--- config.mk ---
export PLATFORM = ihp-sg13g2
export DESIGN_NAME = decrypter_stream
export DESIGN_NICKNAME = d
export VERILOG_FILES = /design/src/rtl/decrypter_stream.sv
export SDC_FILE = /design/constraint.sdc
export NUM_CORES = 1
export LEC_CHECK = 0
export ABC_AREA = 1
export CORE_UTILIZATION = 50
export CTS_CLUSTER_DIAMETER = 100
export DETAILED_ROUTE_END_ITERATION = 10
export DONT_BUFFER_PORTS = 1
export GPL_ROUTABILITY_DRIVEN = 0
export GPL_TIMING_DRIVEN = 0
export HOLD_SLACK_MARGIN = 0.15
export PLACE_DENSITY = 0.68
export SKIP_LAST_GASP = 1
export SYNTH_ARGS = -nofsm -noshare
export SYNTH_HDL_FRONTEND = slang
export SYNTH_SLANG_ARGS = --single-unit
--- constraint.sdc ---
create_clock -name clk -period 1.73 [get_ports clk]
set_input_delay 0.2595 -clock clk [delete_from_list [all_inputs] [get_ports clk]]
set_output_delay 0.2595 -clock clk [all_outputs]
set_load 0.02 [all_outputs]
--- src/rtl/decrypter_stream.sv ---
// Streaming byte decrypter: two-stage valid/ready pipeline with a key-swap FSM
// and a per-message length counter driven by the 0x00 terminator.
module decrypter_stream #(
    parameter int unsigned CNT_W = 16
) (
    input  logic             clk,
    input  logic             reset,
    input  logic [7:0]       key_in,
    input  logic             key_load,
    output logic             key_ok,
    input  logic [7:0]       in_data,
    input  logic             in_valid,
    output logic             in_ready,
    output logic [7:0]       out_data,
    output logic             out_valid,
    input  logic             out_ready,
    output logic             msg_done,
    output logic [CNT_W-1:0] msg_len
);

    typedef enum logic [1:0] {StIdle, StActive, StLoad} stateT;

    stateT            stateQ, stateD;
    logic [7:0]       keyQ, keyD;
    logic [7:0]       pendKeyQ, pendKeyD;
    logic             s1ValidQ;
    logic [7:0]       s1DataQ;
    logic [7:0]       s1KeyQ;
    logic             s2ValidQ;
    logic [7:0]       s2DataQ;
    logic [CNT_W-1:0] cntQ;
    logic [CNT_W-1:0] msgLenQ;
    logic             msgDoneQ;

    logic inReady;
    logic pipeEmpty;
    logic s2Load;
    logic accept;
    logic handoff;
    logic isTerm;

    // Cipher 0x00 is passed through untouched so it always terminates a message.
    function automatic logic [7:0] decodeByte(input logic [7:0] c, input logic [7:0] k);
        logic [7:0] p;
        p = c ^ k;
        if (c == 8'h00) begin
            return 8'h00;
        end
        return {p[7], ~p[6], p[3], ~p[4], p[1], ~p[2], p[5], ~p[0]};
    endfunction

    assign pipeEmpty = !s1ValidQ && !s2ValidQ;
    assign s2Load    = !s2ValidQ || out_ready;
    assign accept    = in_valid && inReady;
    assign handoff   = s2ValidQ && out_ready;
    assign isTerm    = (s2DataQ == 8'h00);

    always_comb begin
        stateD   = stateQ;
        keyD     = keyQ;
        pendKeyD = pendKeyQ;
        inReady  = 1'b0;
        unique case (stateQ)
            StIdle: begin
                if (key_load) begin
                    keyD   = key_in;
                    stateD = StActive;
                end
            end
            StActive: begin
                if (key_load) begin
                    if (pipeEmpty) begin
                        keyD = key_in;
                    end else begin
                        pendKeyD = key_in;
                        stateD   = StLoad;
                    end
                end else begin
                    inReady = !(s1ValidQ && s2ValidQ && !out_ready);
                end
            end
            StLoad: begin
                // Bytes already in flight keep their own key; swap only once drained.
                if (pipeEmpty) begin
                    keyD   = pendKeyQ;
                    stateD = StActive;
                end
            end
            default: stateD = StIdle;
        endcase
    end

    always_ff @(posedge clk) begin
        if (reset) begin
            stateQ   <= StIdle;
            keyQ     <= 8'h00;
            pendKeyQ <= 8'h00;
        end else begin
            stateQ   <= stateD;
            keyQ     <= keyD;
            pendKeyQ <= pendKeyD;
        end
    end

    always_ff @(posedge clk) begin
        if (reset) begin
            s1ValidQ <= 1'b0;
            s1DataQ  <= 8'h00;
            s1KeyQ   <= 8'h00;
            s2ValidQ <= 1'b0;
            s2DataQ  <= 8'h00;
        end else begin
            if (s2Load) begin
                s2ValidQ <= s1ValidQ;
                if (s1ValidQ) begin
                    s2DataQ <= decodeByte(s1DataQ, s1KeyQ);
                end
            end
            if (accept) begin
                s1ValidQ <= 1'b1;
                s1DataQ  <= in_data;
                s1KeyQ   <= keyQ;
            end else if (s2Load) begin
                s1ValidQ <= 1'b0;
            end
        end
    end

    always_ff @(posedge clk) begin
        if (reset) begin
            cntQ     <= '0;
            msgLenQ  <= '0;
            msgDoneQ <= 1'b0;
        end else begin
            msgDoneQ <= handoff && isTerm;
            if (handoff) begin
                if (isTerm) begin
                    msgLenQ <= cntQ;
                    cntQ    <= '0;
                end else if (cntQ != {CNT_W{1'b1}}) begin
                    cntQ <= cntQ + CNT_W'(1);
                end
            end
        end
    end

    assign key_ok    = (stateQ == StActive);
    assign in_ready  = inReady;
    assign out_data  = s2DataQ;
    assign out_valid = s2ValidQ;
    assign msg_done  = msgDoneQ;
    assign msg_len   = msgLenQ;

endmodule

--- ihp-sg13g2_excerpts/config.mk ---
# Some lines of ihp-sg13g2/config.mk
# The design's config.mk overrides what is set with ?=.
export DONT_USE_CELLS += \
sg13g2_lgcp_1 \
sg13g2_sighold \
sg13g2_slgcp_1 \
sg13g2_dfrbp_2
export IO_PLACER_V ?= Metal2
export IO_PLACER_H ?= Metal3
export CORE_MARGIN ?= 17.5
export PLACE_DENSITY ?= 0.65
export MIN_ROUTING_LAYER    ?= Metal2
export MAX_ROUTING_LAYER    ?= Metal5
--- ihp-sg13g2_excerpts/tech.lef ---
# Some lines of ihp-sg13g2/lef/sg13g2_tech.lef
LAYER Metal2
  TYPE ROUTING ;
  DIRECTION VERTICAL ;
  PITCH 0.48 ;
  WIDTH 0.20 ;
END Metal2
LAYER Metal3
  TYPE ROUTING ;
  DIRECTION HORIZONTAL ;
  PITCH 0.42 ;
  WIDTH 0.20 ;
END Metal3
LAYER Metal4
  TYPE ROUTING ;
  DIRECTION VERTICAL ;
  PITCH 0.48 ;
  WIDTH 0.20 ;
END Metal4
LAYER Metal5
  TYPE ROUTING ;
  DIRECTION HORIZONTAL ;
  PITCH 0.42 ;
  WIDTH 0.20 ;
END Metal5
# Some lines of ihp-sg13g2/lef/sg13g2_stdcell.lef
SITE CoreSite
  CLASS CORE ;
  SIZE 0.48 BY 3.78 ;
END CoreSite
--- ihp-sg13g2_excerpts/setRC.tcl ---
# Some lines of ihp-sg13g2/setRC.tcl
# kohm/um and pF/um, for estimates until the routed wires are extracted.
set_layer_rc -layer Metal2 -resistance 2.53519E-03 -capacitance 1.69121E-04
set_layer_rc -layer Metal3 -resistance 1.54329E-03 -capacitance 1.82832E-04
set_layer_rc -layer Metal4 -resistance 6.31424E-04 -capacitance 1.66454E-04
set_layer_rc -layer Metal5 -resistance 6.84051E-04 -capacitance 8.57431E-05
set_wire_rc -signal -resistance 2.07259E-03 -capacitance 1.73072E-04
set_wire_rc -clock -resistance 2.48603E-03 -capacitance 1.44812E-04
--- ihp-sg13g2_excerpts/cells.lib ---
/* An excerpt, not the whole library; the values are those that the flow read. It holds, for a
   selection of cell families, the type with the most total area after synthesis of run 1. Some
   cells of the worst setup path after layout of run 1 are included. Some of that path's arcs have
   their delay table, in full. The other tables are samples, cut to their first index points.
   Everything else is left out. */
/* ihp-sg13g2/lib/sg13g2_stdcell_typ_1p20V_25C.lib */
library (sg13g2_stdcell_typ_1p20V_25C) {
  delay_model : table_lookup;
  capacitive_load_unit (1,pf);
  leakage_power_unit : "1pW";
  time_unit : "1ns";
  voltage_unit : "1V";
  nom_temperature : 25;
  nom_voltage : 1.2;
  operating_conditions (sg13g2_stdcell_typ_1p20V_25C) {
    process : 1;
    temperature : 25;
    voltage : 1.2;
  }
  lu_table_template (TIMING_DELAY_7x7ds1) {
    variable_1 : input_net_transition;
    variable_2 : total_output_net_capacitance;
  }
  power_lut_template (passive_POWER_7x1ds1) {
    variable_1 : input_transition_time;
  }
  cell (sg13g2_a21oi_1) {
    area : 9.072;
    cell_leakage_power : 114.477;
    pin (Y) {
      direction : "output";
      function : "!((A1*A2)+B1)";
      max_capacitance : 0.3;
    }
    pin (A1) {
      direction : "input";
      capacitance : 0.00301392;
    }
    pin (A2) {
      direction : "input";
      capacitance : 0.00304949;
    }
    pin (B1) {
      direction : "input";
      capacitance : 0.00287829;
    }
  }
  cell (sg13g2_buf_8) {
    area : 23.5872;
    pin (X) {
      direction : "output";
      function : "A";
      max_capacitance : 2.4;
      timing () {
        related_pin : "A";
        timing_sense : positive_unate;
        timing_type : combinational;
        cell_rise (TIMING_DELAY_7x7ds1) {
          index_1 ("0.0186, 0.0966, 0.174, 0.3294, 0.6408, 1.263, 2.5074");
          index_2 ("0.001, 0.1872, 0.312, 0.5184, 0.864, 1.44, 2.4");
          values ( \
            "0.0558704, 0.128711, 0.172578, 0.244419, 0.365035, 0.565099, 0.898737", \
            "0.0936785, 0.167695, 0.211413, 0.283443, 0.403843, 0.604508, 0.938082", \
            "0.118276, 0.194256, 0.23788, 0.309986, 0.430223, 0.630608, 0.964049", \
            "0.153844, 0.234287, 0.277558, 0.348997, 0.468887, 0.668695, 1.00243", \
            "0.202884, 0.292883, 0.335451, 0.406911, 0.526009, 0.725633, 1.05896", \
            "0.269509, 0.377137, 0.419155, 0.489546, 0.608051, 0.806617, 1.13888", \
            "0.359444, 0.487487, 0.536873, 0.606497, 0.725066, 0.923544, 1.25452" \
          );
        }
      }
    }
    pin (A) {
      direction : "input";
      capacitance : 0.00856578;
    }
  }
  cell (sg13g2_dfrbpq_1) {
    area : 48.9888;
    cell_leakage_power : 510.516;
    pin (Q) {
      direction : "output";
      function : "IQ";
      max_capacitance : 0.3;
    }
    pin (CLK) {
      direction : "input";
      capacitance : 0.00276968;
      internal_power () {
        rise_power (passive_POWER_7x1ds1) {
          index_1 ("0.0186, 0.0966");
          values ( \
            "0.0110468, 0.0106605" \
          );
        }
      }
    }
    pin (D) {
      direction : "input";
      capacitance : 0.00141962;
    }
    pin (RESET_B) {
      direction : "input";
      capacitance : 0.00508666;
    }
    ff (IQ,IQN) {
      clear : "RESET_B'";
      clocked_on : "CLK";
      next_state : "D";
    }
  }
  cell (sg13g2_nor2_1) {
    area : 7.2576;
    pin (Y) {
      direction : "output";
      function : "!(A+B)";
      max_capacitance : 0.3;
      timing () {
        related_pin : "A";
        timing_sense : negative_unate;
        timing_type : combinational;
        cell_fall (TIMING_DELAY_7x7ds1) {
          index_1 ("0.0186, 0.0966, 0.174, 0.3294, 0.6408, 1.263, 2.5074");
          index_2 ("0.001, 0.0234, 0.039, 0.0648, 0.108, 0.18, 0.3");
          values ( \
            "0.025147, 0.0766595, 0.111257, 0.168277, 0.263659, 0.422567, 0.687349", \
            "0.0514367, 0.123247, 0.160424, 0.218452, 0.313842, 0.472716, 0.7375", \
            "0.0665129, 0.158645, 0.202051, 0.265063, 0.362905, 0.521918, 0.786488", \
            "0.0866908, 0.21205, 0.267323, 0.343777, 0.45335, 0.618683, 0.883989", \
            "0.113926, 0.290583, 0.365769, 0.466, 0.602317, 0.793894, 1.07699", \
            "0.148626, 0.400171, 0.507214, 0.64446, 0.829718, 1.07396, 1.41199", \
            "0.191444, 0.541828, 0.697173, 0.897456, 1.15292, 1.49153, 1.93182" \
          );
        }
      }
    }
    pin (A) {
      direction : "input";
      capacitance : 0.00304068;
    }
    pin (B) {
      direction : "input";
      capacitance : 0.00291906;
    }
  }
  cell (sg13g2_o21ai_1) {
    area : 9.072;
    cell_leakage_power : 126.64;
    pin (Y) {
      direction : "output";
      function : "!((A1+A2)*B1)";
      max_capacitance : 0.3;
    }
    pin (A1) {
      direction : "input";
      capacitance : 0.00337155;
    }
    pin (A2) {
      direction : "input";
      capacitance : 0.0033406;
    }
    pin (B1) {
      direction : "input";
      capacitance : 0.00320963;
    }
  }
}
**Word level (Yosys, flattened, before mapping)**

Cells that the tools add are included.
Widths: inputs -> output; s select.

- Output and inout bits: 28
- Flip-flop bits (word level): 77
- Word-level logic and storage cells: 71
- Input bits: 21

- $add $sub $neg: 1
- Reductions and logical operators: 23
- Multiplexer cells: 22
- Bitwise gates (word level): 6
- Eq/ne operators: 8

Operator list:

| cell | count |
|---|---|
| $mux 8 | 6 |
| $mux 16 | 2 |
| $pmux 8 s3 | 1 |
| $add 16x1->16 const B | 1 |
| $logic_not 8->1 | 2 |
| $ne 16x16->1 const B | 1 |
| $mux 1 | 8 |
| $mux 2 | 4 |
| $ne 2x2->1 const B | 4 |
| $xor 8x8->8 | 1 |
| $logic_and 1x1->1 | 6 |
| $pmux 2 s3 | 1 |
| $reduce_and 2->1 | 3 |
| $not 1->1 | 5 |
| $reduce_and 5->1 | 1 |
| $logic_not 1->1 | 4 |
| $reduce_and 4->1 | 1 |
| $reduce_bool 2->1 | 2 |
| $reduce_and 3->1 | 1 |
| $reduce_bool 3->1 | 1 |
| $eq 2x1->1 const B | 1 |
| $eq 2x2->1 const B | 1 |
| $logic_not 2->1 | 1 |
| $ne 2x1->1 const B | 1 |
| $logic_or 1x1->1 | 1 |

**Longest topological paths before layout**

Gate-level depths: netlist of run 1.

- Depth in word-level cells: 7
- Gate-level depth with buffers: 11
- Depth with buffers taken out: 11

**Least setup slack after synthesis of run 1**

No wires, ideal clock.

- Path kind: register -> register
- Start point: register cntQ[1]
- End point: register cntQ[6]
- Path buffers: 1
- Clock period less this slack: 1394 ps
- Data required time: 1612 ps
- Setup time: 118 ps
- Arrival time: 1276 ps
- Stages on the path, launching flop included: 12
- Slack: 336 ps
- Path through: dfrbpq_1 nand2_2 nor3_2 nand3_1 nor3_2 nand3_1 nor3_2 nand3_1 nand2_2 buf_8 nand2_1 nor2b_1

- Longest elaborated chain between the ends: 3
- Elaborated cells on any way between the ends: 6
- Classes of those cells: add/sub: 1; eq/ne: 1; mux: 2; reduce/logical: 2

Ends and longest elaborated chain:

| element | line | source |
|---|---|---|
| start, declared | 31 | `logic [CNT_W-1:0] cntQ;` |
| start signal, assigned | 141 | `cntQ <= cntQ + CNT_W'(1);` |
| $add 16x1->16 / $ne 16x16->1 (equally long branches) | 141, 140 |  |
| $mux 16 / $reduce_bool 2->1 (equally long branches) | -- |  |
| $mux 16 / $reduce_and 2->1 (equally long branches) | -- |  |

Several ways; a longest one is shown, not always the timed one. The select of a mux whose other input is x is not followed.
A chain may end at the register's enable or synchronous reset.

**Worst setup path in the final report of run 1**

- Start point: register cntQ[0]
- End point: register cntQ[13]

The elaborated chain is that of the path after synthesis.

**Use of the excerpt's cells after synthesis of run 1**

Instances and area:

| cell | count | area (µm²) |
|---|---|---|
| dfrbpq_1 | 77 | 3772.1 |
| o21ai_1 | 63 | 571.5 |
| a21oi_1 | 55 | 499.0 |
| nor2_1 | 38 | 275.8 |
| buf_8 | 1 | 23.6 |
| other types (20) | 226 | 1729.1 |
| all cells | 460 | 6871.1 |

**Cell delays on the worst setup path of the routed design of run 1**

Extracted parasitics: loads include the wires, and delays are computed at the effective capacitance, not at the whole load.

- Path kind: register -> register
- Clock arrival at the launching flip-flop: 0.3307 ns

Arcs:

| cell | timing arc | transitions | input wire delay (ns) | input transition (ns) | fanout | load capacitance (pF) | cell delay (ns) |
|---|---|---|---|---|---|---|---|
| dfrbpq_2 | CLK -> Q | rise -> rise | 0.0000 | 0.0316 | 3 | 0.0175 | 0.1996 |
| nand2_2 | B -> Y | rise -> fall | 0.0002 | 0.0482 | 4 | 0.0172 | 0.0796 |
| nor3_2 | C -> Y | fall -> rise | 0.0003 | 0.0649 | 2 | 0.0084 | 0.0944 |
| nand3_1 | A -> Y | rise -> fall | 0.0001 | 0.0925 | 2 | 0.0117 | 0.1382 |
| nor3_2 | A -> Y | fall -> rise | 0.0001 | 0.1236 | 2 | 0.0110 | 0.1459 |
| nand3_1 | A -> Y | rise -> fall | 0.0002 | 0.1065 | 2 | 0.0099 | 0.1309 |
| nor3_2 | B -> Y | fall -> rise | 0.0001 | 0.1118 | 2 | 0.0070 | 0.1198 |
| nand3_1 | A -> Y | rise -> fall | 0.0000 | 0.0868 | 2 | 0.0118 | 0.1366 |
| nand2_2 | A -> Y | fall -> rise | 0.0001 | 0.1236 | 6 | 0.0313 | 0.1069 |
| buf_8 | A -> X | rise -> rise | 0.0010 | 0.0912 | 3 | 0.0205 | 0.0988 |
| buf_8 | A -> X | rise -> rise | 0.0002 | 0.0267 | 8 | 0.0513 | 0.0792 |
| nor2_1 | A -> Y | rise -> fall | 0.0010 | 0.0376 | 1 | 0.0062 | 0.0445 |
| nor3_2 | C -> Y | fall -> rise | 0.0000 | 0.0322 | 1 | 0.0041 | 0.0643 |

- Arrival time: 1.7727 ns
- Data required time: 1.9355 ns
- Slack: 0.1628 ns

==> summary.md, run 1 <==
| Metric | Value |
|---|---|
| Yosys top cell area share | 54.9% |
| Metal4 wire len | 657 um |
| Metal3 WL post-DR | 4880 um |
| Detailed Route Iter0 Violations | 188 |
| Clk root buf | buf_4 |
| Fillers | 706 |
| Max incr delay on CP | 0.20 ns |
| RSZ-0062 raised after global routing | no |
| Synth Flop Type | dfrbpq_1 |
| Antenna violations before repair | 0 |
| Yosys reg bits | 77 |
| Top delay family on crit path | simple AND/OR/NAND/NOR gates |
| CTS sink count | 77 |
| Fraction of layout cells with a size suffix above 1 | 6.92% |
| Final cell utilization of the core | 63.6% |
| Final setup fails | 0 |
| Final worst-path cycle share | 90.6% |
| Die W | 152 um |
| Cell taking the most area after synthesis | dfrbpq_1 |
| Total length of routed wires | 12500 um |
| Most common cell in the netlist | dfrbpq_1 |
| Num CTS Buffers | 17 |
| Vias in the first global route | 3306 |
| Fin cells | 607 |
| Cell with the most instances on the worst path | nor3_2 |
| CTS tree | done |
| Vias | 3323 |
| Area Growth Syn to Fin | 22.4% |
| Worst rel slew slack | 87.9% |
| I/O Pins | 49 |
| Syn. warnings | 1 |
| Buf/Inv on CP | 2 |
| TritonRoute pass-1 iters | 4 |
| Synth top area cells | dfrbpq_1, o21ai_1, a21oi_1 |
| Fin. max-slew vios | 0 |
| Crit-path cells | nand2_2 -> nor3_2 -> nand3_1 -> nor3_2 -> nand3_1 -> nor3_2 -> nand3_1 -> nand2_2 -> buf_8 -> buf_8 -> nor2_1 -> nor3_2 |
| Top Layer Used | Metal4 |
| Sw frac | 15.9% |
| Fin Setup TNS | 0 ns |
| PD cells | 458 nW/um^2 |
| MaxCap Viol Count | 0 |
| DRC Markers | 0 |
| Sequential share of power | 64.5% |
| Critical Path Fanout Max | 8 |
| Critical path startpoint category | flop |
| Max clock buf depth | 2 |
| Worst-skew pair later-pin latency | 0.33 ns |
| Clock Skew | 0.00370 ns |
| Maximum vdd drop | 5660 uV |
| IO Port Bufs | 0 |
| Worst EP required | 1.94 ns |
| Antenna Nets Post-Route | 0 |
| Row count | 30 |
| Hold Vio Cnt, Final | 0 |
| Gate power share | 5.4% |
| Core ar. | 13200 um^2 |
| Gr ovfl total | 0 |
| Syn Inst Count | 460 |
| Clk pin slew, worst setup/hold paths | 0.03 ns |
| Die area | 23200 um^2 |
| Max Clk Rate | 638 MHz |
| Sequential standard cell area | 3780 um^2 |
| Pleak | 338 nW |
| Yosys cell types | 25 |
| First-pass GRT wire length | 20500 um |
| Commonest cells post-synth | dfrbpq_1, inv_1, nand2_1 |
| Worst-Margin Slew | 0.304 ns |
| Worst setup EP type | flop |
| Failing checks | fanout limit |
| Die H | 152 um |
| Max-fanout violation count | 1 |
| HPWL Detailed | 9480 um |
| Net Switching | 613 uW |
| Post-layout minimum cycle time | 1.57 ns |
| Placed insts | 554 |
| Mapped Avg Cell Area | 14.9 um^2 |
| DR vias/cell | 5.47 |
| Clk pwr share | 30.2% |
| Status | finished, violations left |
| WL per Instance | 20.6 um |
| # diodes | 0 |
| Seq/Total Area, Yosys | 54.9% |
| CP max stage cell | dfrbpq_2 |
| Worst Path Class, Setup | flop to flop |
| N_taps | 0 |
| Tot GR Track Use | 7.63% |
| Internal | 3.24 mW |
| Initial core utilization | 51.9% |
| CTS H-tree lvls | 4 |
| Largest net degree at the start of global routing | 17 |
| Worst path arrival time | 1.77 ns |
| Post-Syn Area | 6870 um^2 |
| Metal2 wire length | 6960 um |
| Multi-input logic area | 2550 um^2 |
| HP Class | input pin to flop |
| Fin nets | 627 |
==> final timing paths <==
path	cells after the start	start	endpoint	slack [ns]
worst max register to register	12	cntQ[0]	cntQ[13]	0.16
worst min register to register	2	pendKeyQ[5]	pendKeyQ[5]	0.29
worst min-delay path	4	key_in[4]	keyQ[4]	0.17
worst max-delay path	12	cntQ[0]	cntQ[13]	0.16
==> power groups by stage <==
stage / logic (mW) / clock network (mW) / registers [mW]
final: 0.206 / 1.16 / 2.48
after global routing: 0.236 / 1.27 / 2.48
after CTS: 0.198 / 1.19 / 2.48
after detailed placement: 0.169 / 0 / 2.51
after global placement: 0.158 / 0 / 2.51
after floorplan: 0.125 / 0 / 2.50
==> repair_timing <==
item / 4_1_cts / 5_1_grt
pin swaps: 3 / 7
setup endpoints to repair: 19 / 30
hold buffers: 18 / 0
endpoints found under the hold margin: 26 / 0
setup buffers: 3 / 12
resized for setup: 2 / 11
==> metal layers <==
layer	vias up	GRT usage (%)
Metal1	1769	-
Metal2	1450	20.9
Metal3	104	10.6
Metal4	0	0.412
Metal5	-	0
==> registers in the layout, indices dropped and copies added (netlist names) <==
| name | count |
|---|---|
| cntQ | 16 |
| msg_len | 16 |
| keyQ | 8 |
| out_data | 8 |
| pendKeyQ | 8 |
| s1DataQ | 8 |
| s1KeyQ | 8 |
| stateQ | 2 |
| msg_done | 1 |
| out_valid | 1 |
| s1ValidQ | 1 |
==> logic make-up after synthesis <==
logic type	after synthesis	synth area share (%)
AOI/OAI and AO/OA	120	16.0
DFF	77	54.9
and+or+nand+nor	170	20.7
buffers and inverters	91	8.08
other	1	0.106
xor gates and xnor gates	1	0.211
==> final cells by class <==
| type | count | share of cell area, % |
|---|---|---|
| sequential | 77 | 44.9 |
| multi-input combinational | 291 | 30.3 |
| tie | 77 | 6.64 |
| timing repair buffer | 51 | 6.62 |
| inverter | 72 | 4.70 |
| clock buffer | 17 | 4.66 |
| buffer | 19 | 1.92 |
| clock inverter | 3 | 0.194 |
==> cell usage in the layout, fill, tap and decap left out, types with 4 or more instances in the layout <==
cell	synthesis	layout
nor3_2	5	6
nand2_1	66	66
nor2_1	38	37
dfrbpq_1	77	73
o21ai_1	63	63
inv_1	71	73
dfrbpq_2	0	4
buf_1	17	48
nand2_2	6	6
tiehi	1	77
nor2b_1	11	10
a21oi_1	55	55
nor3_1	6	5
dlygate4sd3_1	0	18
buf_8	1	18
nand3_1	28	28
==> stage by stage <==
step	hold WS, ns	cell area, um^2	total power, mW	worst slack, ns
final	0.173	8410	3.85	0.163
after global routing	0.172	8410	3.99	0.0192
after CTS	0.162	8280	3.87	0.0323
after detailed placement	0.281	7550	2.68	-0.143
after global placement	0.278	7420	2.66	0.0847
after floorplan	0.264	7420	2.62	0.336
==> worst reg2reg max path, stage by stage (launching register included) <==
cell,delay [ns]
dfrbpq_2,0.20
nand2_2,0.08
nor3_2,0.09
nand3_1,0.14
nor3_2,0.15
nand3_1,0.13
nor3_2,0.12
nand3_1,0.14
nand2_2,0.11
buf_8,0.10
buf_8,0.08
nor2_1,0.05
nor3_2,0.06
Note: power is estimated with default switching activity, not from simulation.
==> run 2, diff against run 1 <==
--- a/config.mk
+++ b/config.mk
@@ -5,7 +5,6 @@
 export SDC_FILE = /design/constraint.sdc
 export NUM_CORES = 1
 export LEC_CHECK = 0
-export ABC_AREA = 1
 export CORE_UTILIZATION = 50
 export CTS_CLUSTER_DIAMETER = 100
 export DETAILED_ROUTE_END_ITERATION = 10
==> run 2 against run 1 <==
  * The flow still finishes with violations (fanout limit)
  * Synthesized cell count decreased by 13%
  * Utilization is 0.66 points lower
  * Combinational power down 24%
  * Critical endpoint is now s1DataQ[7]
  * Largest cell class unchanged
==> summary.md, run 2 <==
| Metric | Value |
|---|---|
| WL per Instance | 23.9 um |
| Detailed Route Iter0 Violations | 211 |
| Yosys cell types | 32 |
| Syn. warnings | 1 |
| Sequential share of power | 64.9% |
| DR vias/cell | 5.75 |
| RSZ-0062 raised after global routing | yes |
| Fillers | 680 |
| Worst-Margin Slew | 0.323 ns |
| Antenna violations before repair | 0 |
| Seq/Total Area, Yosys | 55.8% |
| Placed insts | 497 |
| IO Port Bufs | 0 |
| Worst setup EP type | flop |
| Synth top area cells | dfrbpq_1, nand2_1, a21oi_1 |
| Die area | 22900 um^2 |
| Net Switching | 573 uW |
| Hold path start | key_in[7] |
| Yosys reg bits | 77 |
| TritonRoute pass-1 iters | 4 |
| Vias in the first global route | 3184 |
| Clk pin slew, worst setup/hold paths | 0.03 ns |
| Sw frac | 15.1% |
| Total length of routed wires | 13000 um |
| Worst EP required | 1.92 ns |
| Worst-skew pair later-pin latency | 0.33 ns |
| Commonest cells post-synth | nand2_1, dfrbpq_1, a21oi_1 |
| Max clock buf depth | 2 |
| Clk root buf | buf_4 |
| Fraction of layout cells with a size suffix above 1 | 5.88% |
| Clk pwr share | 30.9% |
| Initial core utilization | 51.5% |
| Critical Path Fanout Max | 8 |
| Final worst-path cycle share | 93.7% |
| Maximum vdd drop | 9260 uV |
| Yosys top cell area share | 55.8% |
| Pleak | 341 nW |
| Antenna Nets Post-Route | 0 |
| Worst rel slew slack | 87.1% |
| DRC Markers | 0 |
| Die H | 151 um |
| MaxCap Viol Count | 0 |
| Cell taking the most area after synthesis | dfrbpq_1 |
| Tot GR Track Use | 7.88% |
| Worst Path Class, Setup | flop to flop |
| Failing checks | fanout limit |
| Synth Flop Type | dfrbpq_1 |
| I/O Pins | 49 |
| Die W | 151 um |
| HPWL Detailed | 9750 um |
| CTS tree | done |
| Vias | 3127 |
| Post-layout minimum cycle time | 1.62 ns |
| Core ar. | 13100 um^2 |
| Critical path startpoint category | flop |
| CTS sink count | 77 |
| Syn Inst Count | 402 |
| Gr ovfl total | 0 |
| Most common cell in the netlist | nand2_1 |
| First-pass GRT wire length | 20600 um |
| PD cells | 458 nW/um^2 |
| Fin nets | 564 |
| Hold Vio Cnt, Final | 0 |
| Area Growth Syn to Fin | 22.2% |
| N_taps | 0 |
| Mapped Avg Cell Area | 16.8 um^2 |
| CP Launch Point | stateQ[0] |
| HP Class | input pin to flop |
| Max-fanout violation count | 1 |
| Worst path arrival time | 1.81 ns |
| Commonest non-fill, non-tap cell in the layout | nand2_1 |
| Post-Syn Area | 6760 um^2 |
| Final setup fails | 0 |
| Gate power share | 4.2% |
| # diodes | 0 |
| Fin. max-slew vios | 0 |
| Path depth of the worst reg2reg path | 8 |
| Hold depth | 3 |
| Final cell utilization of the core | 62.9% |
| CTS H-tree lvls | 4 |
| Fin cells | 544 |
| Largest net degree at the start of global routing | 17 |
| Max Clk Rate | 617 MHz |
| Internal | 3.21 mW |
| Status | finished, violations left |
| Clock Skew | 0.00885 ns |
| FF-to-FF Start | stateQ[0] |
| Num CTS Buffers | 17 |
| Commonest cells after routing, fill and taps aside | nand2_1, tiehi, dfrbpq_1, a21oi_1, buf_1 |
| Row count | 30 |
run 2: changes by cell type after synthesis, sizes merged, moves of 5 or more:
cell   delta
nor4      +5
nor2      -8
a22oi     +8
and2      +7
mux2     +12
nand2    +15
buf       +5
inv      -60
o21ai    -52
nand4     +5
nand3    -21
run 2: layout make-up:
cell class | instances | area, um^2 | share of cell area (%)
Sequential cell | 77 | 3770 | 45.7
Multi-Input combinational cell | 288 | 2720 | 33.0
Tie cell | 77 | 559 | 6.77
Timing Repair Buffer | 46 | 513 | 6.22
Clock buffer | 17 | 392 | 4.75
Buffer | 24 | 212 | 2.57
Inverter | 12 | 65.3 | 0.791
Clock inverter | 3 | 16.3 | 0.198
run 2: power groups by stage:
stage | registers [mW] | clock network, mW | logic, mW
after floorplan | 2.48 | 0 | 0.0926
after global placement | 2.48 | 0 | 0.112
after detailed placement | 2.48 | 0 | 0.123
after CTS | 2.46 | 1.20 | 0.152
after global routing | 2.46 | 1.27 | 0.175
final | 2.46 | 1.17 | 0.157
run 2: cells by family (layout without fill, tap and decap cells):
kind of cell           after synthesis  in the layout  share of synthesized area, %
AO/OA/AOI/OAI                       82             82                          11.5
multiplexers                        12             12                          3.22
XOR/XNOR                             8              8                          1.72
AND/OR/NAND/NOR                    186            186                          23.4
buffers and inverters               36            102                          4.11
flip-flops                          77             77                          55.8
other                                1             77                         0.107
run 2: worst max-delay path, stage by stage (launching register included):
cell and delay [ns]:
dfrbpq_1 0.22, nor2b_2 0.23, and3_1 0.27, and2_1 0.12
buf_1 0.13, buf_2 0.12, buf_1 0.17, nand2_1 0.12
a21oi_1 0.10
run 2: worst paths after layout:
path | slack (ns) | end
max | 0.11 | s1DataQ[7]
min | 0.16 | keyQ[7]
max reg2reg | 0.11 | s1DataQ[7]
min reg2reg | 0.30 | pendKeyQ[7]
run 2: metrics by stage:
stage | hold WS (ns) | setup WS (ns) | power [mW] | instance area (um^2) | TNS, ns
floorplan | 0.273 | 0.435 | 2.57 | 7310 | 0
global placement | 0.285 | 0.184 | 2.59 | 7310 | 0
detailed placement | 0.288 | -0.0564 | 2.60 | 7440 | -0.322
CTS | 0.155 | 0.0468 | 3.80 | 8180 | 0
global route | 0.152 | -0.0167 | 3.90 | 8260 | -0.0294
finish | 0.160 | 0.109 | 3.78 | 8260 | 0
run 2: metal layers:
metal	wire (um)	global-route usage (%)	vias to the layer above
Metal1	-	-	1642
Metal2	6850	19.6	1421
Metal3	5850	12.7	64
Metal4	330	0	0
Metal5	0	0	-
run 2: timing repair:
action,CTS,global route
pin swaps,0,3
gates resized for setup,2,2
setup endpoints to repair,8,24
hold buffers,19,0
hold endpoints to repair,20,0
setup buffers,0,8
==> run 3, diff against run 2 <==
--- a/config.mk
+++ b/config.mk
@@ -5,6 +5,8 @@
 export SDC_FILE = /design/constraint.sdc
 export NUM_CORES = 1
 export LEC_CHECK = 0
+export CELL_PAD_IN_SITES_DETAIL_PLACEMENT = 1
+export CELL_PAD_IN_SITES_GLOBAL_PLACEMENT = 1
 export CORE_UTILIZATION = 50
 export CTS_CLUSTER_DIAMETER = 100
 export DETAILED_ROUTE_END_ITERATION = 10
@@ -12,7 +14,7 @@
 export GPL_ROUTABILITY_DRIVEN = 0
 export GPL_TIMING_DRIVEN = 0
 export HOLD_SLACK_MARGIN = 0.15
-export PLACE_DENSITY = 0.68
+export PLACE_DENSITY_LB_ADDON = 0.1
 export SKIP_LAST_GASP = 1
 export SYNTH_ARGS = -nofsm -noshare
 export SYNTH_HDL_FRONTEND = slang
==> run 3 against run 2 <==
  * The run still ends with fanout limit unresolved
  * Register-to-register slack better by 0.04 ns
  * Wire length is 8.5% higher
  * Fmax increased by 2.3%
  * Sequential power is essentially flat
  * Combinational power hardly changed
==> summary.md, run 3 (synthesis results as in run 2) <==
| Metric | Value |
|---|---|
| Path depth of the worst reg2reg path | 8 |
| Max-fanout violation count | 1 |
| IO Port Bufs | 0 |
| DRC Markers | 0 |
| Pleak | 292 nW |
| Max clock buf depth | 2 |
| Gr ovfl total | 0 |
| WL per Instance | 26.2 um |
| Vias | 3121 |
| Capturing point of the worst reg2reg path | msg_len[12] |
| Maximum vdd drop | 7800 uV |
| Crit-path cells | nor4_2 -> and3_1 -> buf_2 -> buf_1 -> buf_2 -> buf_1 -> nand2_1 -> a21oi_1 |
| # diodes | 0 |
| Detailed Route Iter0 Violations | 148 |
| Hold Vio Cnt, Final | 0 |
| CTS sink count | 77 |
| Initial core utilization | 51.5% |
| Fin Setup TNS | 0 ns |
| Critical path startpoint category | flop |
| Fillers | 843 |
| Vias in the first global route | 3452 |
| Fin nets | 560 |
| MaxCap Viol Count | 0 |
| Commonest non-fill, non-tap cell in the layout | nand2_1 |
| Largest net degree at the start of global routing | 17 |
| Total power | 3.80 mW |
| Post-layout minimum cycle time | 1.58 ns |
| I/O Pins | 49 |
| Row count | 30 |
| Die W | 151 um |
| Final worst-path cycle share | 91.6% |
| CP max stage cell | nor4_2 |
| Failing checks | fanout limit |
| Area Growth Syn to Fin | 21.7% |
| Max incr delay on CP | 0.27 ns |
| Fraction of layout cells with a size suffix above 1 | 6.30% |
| CTS H-tree lvls | 4 |
| Total length of routed wires | 14100 um |
| Worst rel slew slack | 87.1% |
| Core ar. | 13100 um^2 |
| HP Class | input pin to flop |
| Fin. max-slew vios | 0 |
| Worst setup EP type | flop |
| Max Clk Rate | 631 MHz |
| PD cells | 462 nW/um^2 |
| N_taps | 0 |
| HPWL Detailed | 10700 um |
| Die area | 22900 um^2 |
| Worst-case hold path end point | keyQ[1] |
| TritonRoute pass-1 iters | 4 |
| DR vias/cell | 5.78 |
| FF-to-FF setup slack | 0.15 ns |
| Placed insts | 497 |
| Tot GR Track Use | 8.86% |
| Clk pin slew, worst setup/hold paths | 0.03 ns |
| Critical Path Fanout Max | 8 |
| Final setup fails | 0 |
| Hold depth | 3 |
| Fin cells | 540 |
| First-pass GRT wire length | 23100 um |
| Worst EP required | 1.93 ns |
| Worst-skew pair later-pin latency | 0.34 ns |
| Clock Skew | 0.00787 ns |
| Worst-Margin Slew | 0.324 ns |
| Antenna Nets Post-Route | 0 |
| Worst Path Class, Setup | flop to flop |
| Commonest cells after routing, fill and taps aside | nand2_1, tiehi, dfrbpq_1, a21oi_1, buf_1 |
| Num CTS Buffers | 17 |
| Antenna violations before repair | 0 |
| Worst path arrival time | 1.79 ns |
| Clk root buf | buf_4 |
| Die H | 151 um |
| Final cell utilization of the core | 62.7% |
| Hold path start | key_in[1] |
| CTS tree | done |
| FF-to-FF Start | out_data[0] |
| Status | finished, violations left |
[run 3: cell types whose count changed in the layout (fill, tap and decap cells not counted), sizes merged]
cell | previous run | this run
dlygate4sd3 | 19 | 18
buf | 68 | 65
[run 3: repair_timing]
action	CTS	global route
hold buffers	18	0
hold endpoints to repair	21	0
pin swaps	0	3
gates resized for setup	3	3
setup endpoints to repair	16	21
setup buffers	0	5
[run 3: how the worst max path moves through the flow]
stage / from / end / slack (ns) / cells past startpoint
finish: out_data[0] / msg_len[12] / 0.15 / 8
global route: cntQ[3] / cntQ[14] / -0.03 / 8
CTS: cntQ[5] / cntQ[3] / 0.08 / 8
detailed placement: out_data[4] / msg_len[12] / -0.03 / 8
global placement: stateQ[0] / s1DataQ[6] / 0.15 / 6
floorplan: stateQ[0] / s1DataQ[0] / 0.44 / 7
[run 3: per-layer routing]
layer   wire [um]  up-vias  global-route usage, %
Metal4        177        0                  0.158
Metal5          0        -                      0
Metal1          -     1625                      -
Metal2       7480     1465                   22.3
Metal3       6470       31                   14.0
[run 3: power breakdown]
group	internal, mW	total (mW)	switching [mW]
registers	2.44	2.46	0.0147
clock network	0.702	1.19	0.483
logic	0.0663	0.159	0.0924
[run 3: final cells by class]
type                            instances  area [um^2]  area share, %
Buffer                                 24          212           2.58
Sequential cell                        77         3770           45.9
Tie cell                               77          559           6.80
Inverter                               12         65.3          0.795
Clock buffer                           17          392           4.77
Timing Repair Buffer                   42          477           5.81
Multi-Input combinational cell        288         2720           33.1
Clock inverter                          3         16.3          0.199
[run 3: critical path: cells and delay by family (launching register included)]
| kind | cells | cell delay, ns |
|---|---|---|
| AO/OA/AOI/OAI | 1 | 0.09 |
| buffers and inverters | 4 | 0.56 |
| AND/OR/NAND/NOR | 3 | 0.55 |
| flip-flops | 1 | 0.25 |
[run 3: stage by stage]
stage | instance area [um^2] | setup slack, ns | hold WS (ns)
5_1_grt | 8220 | -0.0259 | 0.156
3_5_place_dp | 7440 | -0.0281 | 0.289
4_1_cts | 8170 | 0.0807 | 0.155
3_3_place_gp | 7310 | 0.145 | 0.285
6_report | 8220 | 0.145 | 0.163
2_1_floorplan | 7310 | 0.435 | 0.273
